File: src/rtl/operand_skid_reg_pkg.sv
// Shared datapath definitions for the operand stage: word/tag widths,
// selector source encodings and the skid-buffer state encoding.
package operand_skid_reg_pkg;

  localparam int WORD_W = 16;
  localparam int SRC_W  = 1;

  localparam logic [SRC_W-1:0] SRC_A = 1'b0;
  localparam logic [SRC_W-1:0] SRC_B = 1'b1;

  typedef enum logic [1:0] {
    EMPTY = 2'd0,
    ONE   = 2'd1,
    FULL  = 2'd2
  } state_e;

  // Occupancy implied by a buffer state; the unused encoding maps to empty.
  function automatic logic [1:0] state_count(input state_e s);
    logic [1:0] cnt;
    case (s)
      EMPTY:   cnt = 2'd0;
      ONE:     cnt = 2'd1;
      FULL:    cnt = 2'd2;
      default: cnt = 2'd0;
    endcase
    return cnt;
  endfunction

endpackage

File: src/rtl/operand_flags.sv
// Zero / negative detection on a datapath word; shared with the accumulator stage.
module operand_flags #(
  parameter int WIDTH = 16
) (
  input  logic [WIDTH-1:0] data,
  output logic             zero,
  output logic             neg
);

  assign zero = (data == {WIDTH{1'b0}});
  assign neg  = data[WIDTH-1];

endmodule

File: src/rtl/operand_skid_reg_checker.sv
// Structural invariants of the operand skid buffer, kept out of the datapath.
module operand_skid_reg_checker (
  input logic       clk,
  input logic       rst_n,
  input logic       out_valid,
  input logic       skid_valid,
  input logic       in_ready,
  input logic [1:0] count
);

  count_matches_occupancy: assert property (
    @(posedge clk) disable iff (!rst_n)
    count == ({1'b0, out_valid} + {1'b0, skid_valid})
  ) else $error("count does not match head/skid occupancy");

  ready_matches_count: assert property (
    @(posedge clk) disable iff (!rst_n)
    in_ready == (count != 2'd2)
  ) else $error("in_ready disagrees with occupancy");

endmodule

File: src/rtl/operand_skid_reg.sv
// Registered operand stage behind the operand selector: 2-entry skid buffer
// with valid/ready on both sides and registered zero/negative flags.
module operand_skid_reg
  import operand_skid_reg_pkg::*;
#(
  parameter int WIDTH = WORD_W,
  parameter int SRC_W = operand_skid_reg_pkg::SRC_W
) (
  input  logic             CLK,
  input  logic             Reset_n,
  input  logic             Flush,
  input  logic             In_Valid,
  output logic             In_Ready,
  input  logic [WIDTH-1:0] In_Data,
  input  logic [SRC_W-1:0] In_Src,
  output logic             Out_Valid,
  input  logic             Out_Ready,
  output logic [WIDTH-1:0] Out_Data,
  output logic [SRC_W-1:0] Out_Src,
  output logic             Out_Zero,
  output logic             Out_Neg,
  output logic [1:0]       Count
);

  state_e           state_r;
  state_e           state_nxt_s;
  logic [WIDTH-1:0] head_data_r;
  logic [WIDTH-1:0] head_data_nxt_s;
  logic [SRC_W-1:0] head_src_r;
  logic [SRC_W-1:0] head_src_nxt_s;
  logic [WIDTH-1:0] skid_data_r;
  logic [WIDTH-1:0] skid_data_nxt_s;
  logic [SRC_W-1:0] skid_src_r;
  logic [SRC_W-1:0] skid_src_nxt_s;
  logic             out_valid_r;
  logic             in_ready_r;
  logic             zero_r;
  logic             neg_r;
  logic [1:0]       count_r;
  logic             push_s;
  logic             pop_s;
  logic             valid_nxt_s;
  logic             flag_zero_s;
  logic             flag_neg_s;

  assign push_s = In_Valid & in_ready_r;
  assign pop_s  = out_valid_r & Out_Ready;

  // Next buffer contents and state; Flush overrides any push/pop.
  always_comb begin
    state_nxt_s     = state_r;
    head_data_nxt_s = head_data_r;
    head_src_nxt_s  = head_src_r;
    skid_data_nxt_s = skid_data_r;
    skid_src_nxt_s  = skid_src_r;
    if (Flush) begin
      state_nxt_s = EMPTY;
    end else begin
      case (state_r)
        EMPTY: begin
          if (push_s) begin
            head_data_nxt_s = In_Data;
            head_src_nxt_s  = In_Src;
            state_nxt_s     = ONE;
          end else begin
            state_nxt_s = EMPTY;
          end
        end
        ONE: begin
          if (push_s && pop_s) begin
            head_data_nxt_s = In_Data;
            head_src_nxt_s  = In_Src;
            state_nxt_s     = ONE;
          end else if (push_s) begin
            skid_data_nxt_s = In_Data;
            skid_src_nxt_s  = In_Src;
            state_nxt_s     = FULL;
          end else if (pop_s) begin
            state_nxt_s = EMPTY;
          end else begin
            state_nxt_s = ONE;
          end
        end
        FULL: begin
          // In_Ready is low here, so only a pop can move the buffer.
          if (pop_s) begin
            head_data_nxt_s = skid_data_r;
            head_src_nxt_s  = skid_src_r;
            state_nxt_s     = ONE;
          end else begin
            state_nxt_s = FULL;
          end
        end
        default: begin
          state_nxt_s = EMPTY;
        end
      endcase
    end
  end

  assign valid_nxt_s = (state_nxt_s != EMPTY);

  operand_flags #(
    .WIDTH (WIDTH)
  ) u_flags (
    .data (head_data_nxt_s),
    .zero (flag_zero_s),
    .neg  (flag_neg_s)
  );

  // State, storage and all handshake/flag outputs registered together.
  always_ff @(posedge CLK) begin
    if (!Reset_n) begin
      state_r     <= EMPTY;
      head_data_r <= {WIDTH{1'b0}};
      head_src_r  <= {SRC_W{1'b0}};
      skid_data_r <= {WIDTH{1'b0}};
      skid_src_r  <= {SRC_W{1'b0}};
      out_valid_r <= 1'b0;
      in_ready_r  <= 1'b1;
      zero_r      <= 1'b0;
      neg_r       <= 1'b0;
      count_r     <= 2'd0;
    end else begin
      state_r     <= state_nxt_s;
      head_data_r <= head_data_nxt_s;
      head_src_r  <= head_src_nxt_s;
      skid_data_r <= skid_data_nxt_s;
      skid_src_r  <= skid_src_nxt_s;
      out_valid_r <= valid_nxt_s;
      in_ready_r  <= (state_nxt_s != FULL);
      zero_r      <= flag_zero_s & valid_nxt_s;
      neg_r       <= flag_neg_s & valid_nxt_s;
      count_r     <= state_count(state_nxt_s);
    end
  end

  assign In_Ready  = in_ready_r;
  assign Out_Valid = out_valid_r;
  assign Out_Data  = head_data_r;
  assign Out_Src   = head_src_r;
  assign Out_Zero  = zero_r;
  assign Out_Neg   = neg_r;
  assign Count     = count_r;

  operand_skid_reg_checker u_checker (
    .clk        (CLK),
    .rst_n      (Reset_n),
    .out_valid  (out_valid_r),
    .skid_valid (state_r == FULL),
    .in_ready   (in_ready_r),
    .count      (count_r)
  );

endmodule
File: config.mk
export PLATFORM = asap7
export DESIGN_NAME = operand_skid_reg
export DESIGN_NICKNAME = d
export VERILOG_FILES = /design/src/rtl/operand_skid_reg_pkg.sv /design/src/rtl/operand_flags.sv /design/src/rtl/operand_skid_reg_checker.sv /design/src/rtl/operand_skid_reg.sv
export SDC_FILE = /design/constraint.sdc
export NUM_CORES = 1
export LEC_CHECK = 0
export BUFFER_PORTS_ARGS = -buffer_cell BUFx2_ASAP7_75t_R
export CORE_ASPECT_RATIO = 0.7
export CORE_MARGIN = 0.5
export CORE_UTILIZATION = 40
export CORNER = TC
export CTS_CLUSTER_SIZE = 30
export DETAILED_ROUTE_END_ITERATION = 6
export PLACE_DENSITY_LB_ADDON = 0.3
export SYNTH_ARGS = -nofsm -noshare
export SYNTH_HDL_FRONTEND = slang
export SYNTH_SLANG_ARGS = --single-unit
File: constraint.sdc
# times in ps, capacitances in fF
create_clock -name CLK -period 670 [get_ports CLK]
set_clock_uncertainty 10 [all_clocks]
set_input_delay 134 -clock CLK [delete_from_list [all_inputs] [get_ports CLK]]
set_output_delay 134 -clock CLK [all_outputs]
set_load 1 [all_outputs]
==> flow_summary_export.csv <==
group,metric,value,unit
global_route,pin_count_of_the_biggest_net_entering_global_routing,27,
worst_setup_path,cp_max_fo,26,
timing,max_freq,2450,MHz
routing,ant_nets,0,
worst_setup_path,endpoint_kind,"register",
synth,synth_seq_area_share,41.9,%
timing,finalHoldViolCount,0,
power,power.net_switching,0.0374,mW
timing,number_of_endpoints_failing_setup_at_the_final_stage,0,
die,floorplan.rows,26,
cells_and_area,area_delta_synth_final,14.3,%
power,swShare,25.5,%
run_status,status,"completed",
clock_tree,cts.root.buffer_cell,"BUFx2_ASAP7_75t_R",
worst_setup_path,worstPathRequired,700,ps
clock_tree,ctsResizeCount,0,
cells_and_area,fin_area,33.4,sq um
die,die_area,91.5,sq um
worst_setup_path,setup_crit_path_kind,"input pin to register",
clock_tree,cts_inserted_buffers,5,
flow_run,number_of_maximum_capacitance_violations,0,
timing,final_critical_path_share_of_the_clock_period,60.9,%
timing,rsz0062_at_grt,"no",
power,comb_power_share,16.1,%
placement,gp_congestion,0.576,
global_route,grt_remaining_overflow,0,
die,ioPinCount,45,
clock_tree,cts_htree_levels,2,
timing,tightestPinTransition,149,ps
hold_path,holdCritPathClass,"register to register",
synth,asyncSetResetFlopFracSynth,0,%
worst_setup_path,startpoint_type,"input pin",
global_route,wire_length_of_the_first_global_routing_pass,906,um
clock_tree,cts.clk_slew.worst_paths,37,ps
die,floorplan.initialDensity,41.1,%
clock_tree,cts.sink_count,42,
clock_tree,cts-hold-fix-buffers,0,
power,max-vdd-ir-drop,1570,uV
cells_and_area,insertedDiodeCount,0,
synth,syn-mean-instance-area,0.131,sq um
timing,post-route-worst-setup-slack,262,ps
cells_and_area,final_nets,281,
routing,detail_route.iter0.violations,87,
synth,synth.net_count,246,
power,powerDensity,4380,nW/um^2
power,cellInternalPower,0.109,mW
worst_setup_path,timing.critical_path.arrival,438,ps
die,die_height,8.16,um
clock_tree,clockBufferDepth,2,
placement,dp.final_hpwl,397,um
cells_and_area,nFillCells,375,
timing,maxSlewHeadroom,53.5,%
timing,final.min_clock_period,408,ps
timing,setup_total_negative_slack,0,ps
routing,num_vias,2147,
synth,ys_warn_count,1,
synth,post_synthesis_cell_type_with_the_largest_combined_area,"DFFHQNx1_ASAP7_75t_R",
timing,final_slew_violations,0,
synth,synth_seq_cells,42,
placement,detailedPlace.worstSlack,202,ps
global_route,grt_pass1_vias,1997,
synth,post_synth_instance_area,29.3,sq um
cells_and_area,layout-drive-gt1-share,44.4,%
die,core-area,71.3,sq um
clock_tree,cts_tree,"done",
cells_and_area,layout.core_utilization,46.9,%
clock_tree,clkLatencyLatePin,54,ps
power,cellLeakagePower,28.7,nW
routing,via_per_inst,6.90,
synth,postSynthCellCount,224,
power,seqPwrFrac,54.1,%
power,power.share.clock,29.8,%
placement,dpl_cell_area,32.7,sq um
clock_tree,postCtsSetupRepairBufs,0,
synth,synth_top_flop_cell,"DFFHQNx1_ASAP7_75t_R",
synth,biggest_area_contributors_in_the_synthesized_netlist,"DFFHQNx1_ASAP7_75t_R (42%), OA33x2_ASAP7_75t_R (8.0%), OA211x2_ASAP7_75t_R (7.6%)",
routing,finalWirelength,568,um
die,die_width,11.2,um
synth,yosys.cell_types.count,26,
placement,io_port_bufs,44,
global_route,grt.total_usage,7.96,%
routing,dr.pass1.iters,4,
routing,drc,0,
routing,avgRoutedWirePerCell,1.83,um
synth,yosysTopAreaCellShare,41.9,%
[critical path, stage by stage]
cell and delay (ps):
BUFx2_ASAP7_75t_R 45, INVx1_ASAP7_75t_R 81, AOI211x1_ASAP7_75t_R 43, AND5x1_ASAP7_75t_R 47, AND5x1_ASAP7_75t_R 44, AND5x2_ASAP7_75t_R 41
[cells in the final DEF, fill, tap and decap left out, types with 3 or more instances in the layout]
master	Yosys	routed
AND3x1_ASAP7_75t_R	4	4
OA22x2_ASAP7_75t_R	13	13
DFFHQNx1_ASAP7_75t_R	42	42
AO21x1_ASAP7_75t_R	4	4
AND5x1_ASAP7_75t_R	3	3
BUFx2_ASAP7_75t_R	14	49
AND4x1_ASAP7_75t_R	5	5
OR2x2_ASAP7_75t_R	3	3
NAND2x1_ASAP7_75t_R	20	20
NOR2x1_ASAP7_75t_R	12	12
AND2x2_ASAP7_75t_R	5	5
INVx1_ASAP7_75t_R	44	44
OAI22x1_ASAP7_75t_R	3	3
OA211x2_ASAP7_75t_R	19	19
OA33x2_ASAP7_75t_R	16	16
[cell usage after synthesis (all sizes together), types with 3 or more instances]
master,n
INV,47
DFFHQN,42
NAND2,20
OA211,19
BUF,17
OA33,16
OA22,13
NOR2,12
AND2,5
AND4,5
AND3,4
AND5,4
AO21,4
OAI22,3
OR2,3
[flip-flops by register name (all words and copies together), names as in the netlist]
register,cells
Out_Data,16
skid_data_r,16
Count,2
state_r,2
In_Ready,1
Out_Neg,1
Out_Src,1
Out_Valid,1
Out_Zero,1
skid_src_r,1
[routing by layer]
metal,vias up,track usage (%),wire length [um]
M1,852,-,-
M2,1084,21.8,250
M3,180,12.0,219
M4,31,2.99,75
M5,0,2.78,22
M6,0,0,0
M7,-,0,0
[final timing paths]
| path | cells after the start | endpoint | startpoint | slack, ps |
|---|---|---|---|---|
| min | 2 | Out_Data[9]$_SDFF_PN0_ | Out_Data[9]$_SDFF_PN0_ | 56 |
| max | 6 | Out_Zero$_SDFF_PN0_ | Reset_n | 262 |
| max reg2reg | 7 | Out_Zero$_SDFF_PN0_ | state_r[1]$_SDFF_PN0_ | 269 |
| min reg2reg | 2 | Out_Data[9]$_SDFF_PN0_ | Out_Data[9]$_SDFF_PN0_ | 56 |
[power groups by stage]
stage | registers (mW) | clock network, mW | logic, mW
final | 0.0792 | 0.0436 | 0.0236
after global routing | 0.0793 | 0.0460 | 0.0248
after CTS | 0.0792 | 0.0437 | 0.0236
after detailed placement | 0.0825 | 0 | 0.0235
after global placement | 0.0826 | 0 | 0.0235
after floorplan | 0.0820 | 0 | 0.0184
[per-stage QoR]
step                instances  hold slack, ps  power, mW
global placement          304            58.8      0.106
CTS                       311            56.6      0.147
floorplan                 224            55.8      0.100
global route              311            58.6      0.150
finish                    311            56.3      0.146
detailed placement        304            57.9      0.106
[kinds of logic (layout without fill, tap and decap cells)]
family          Yosys count  count (layout)  synth area share (%)
compound gates           63              63                  28.4
simple gates             55              55                  17.7
buf+inv                  64              99                  12.1
flops                    42              42                  41.9
[layout make-up]
cell class / instances / area [sq um] / share of cell area [%]
tap: 52 / 1.52 / 4.53
clock buffer: 7 / 0.773 / 2.31
multi-input combinational: 118 / 13.5 / 40.3
sequential: 42 / 12.2 / 36.6
timing repair buffer: 45 / 3.30 / 9.85
inverter: 47 / 2.14 / 6.41
Note: power is estimated with default switching activity, not from simulation.
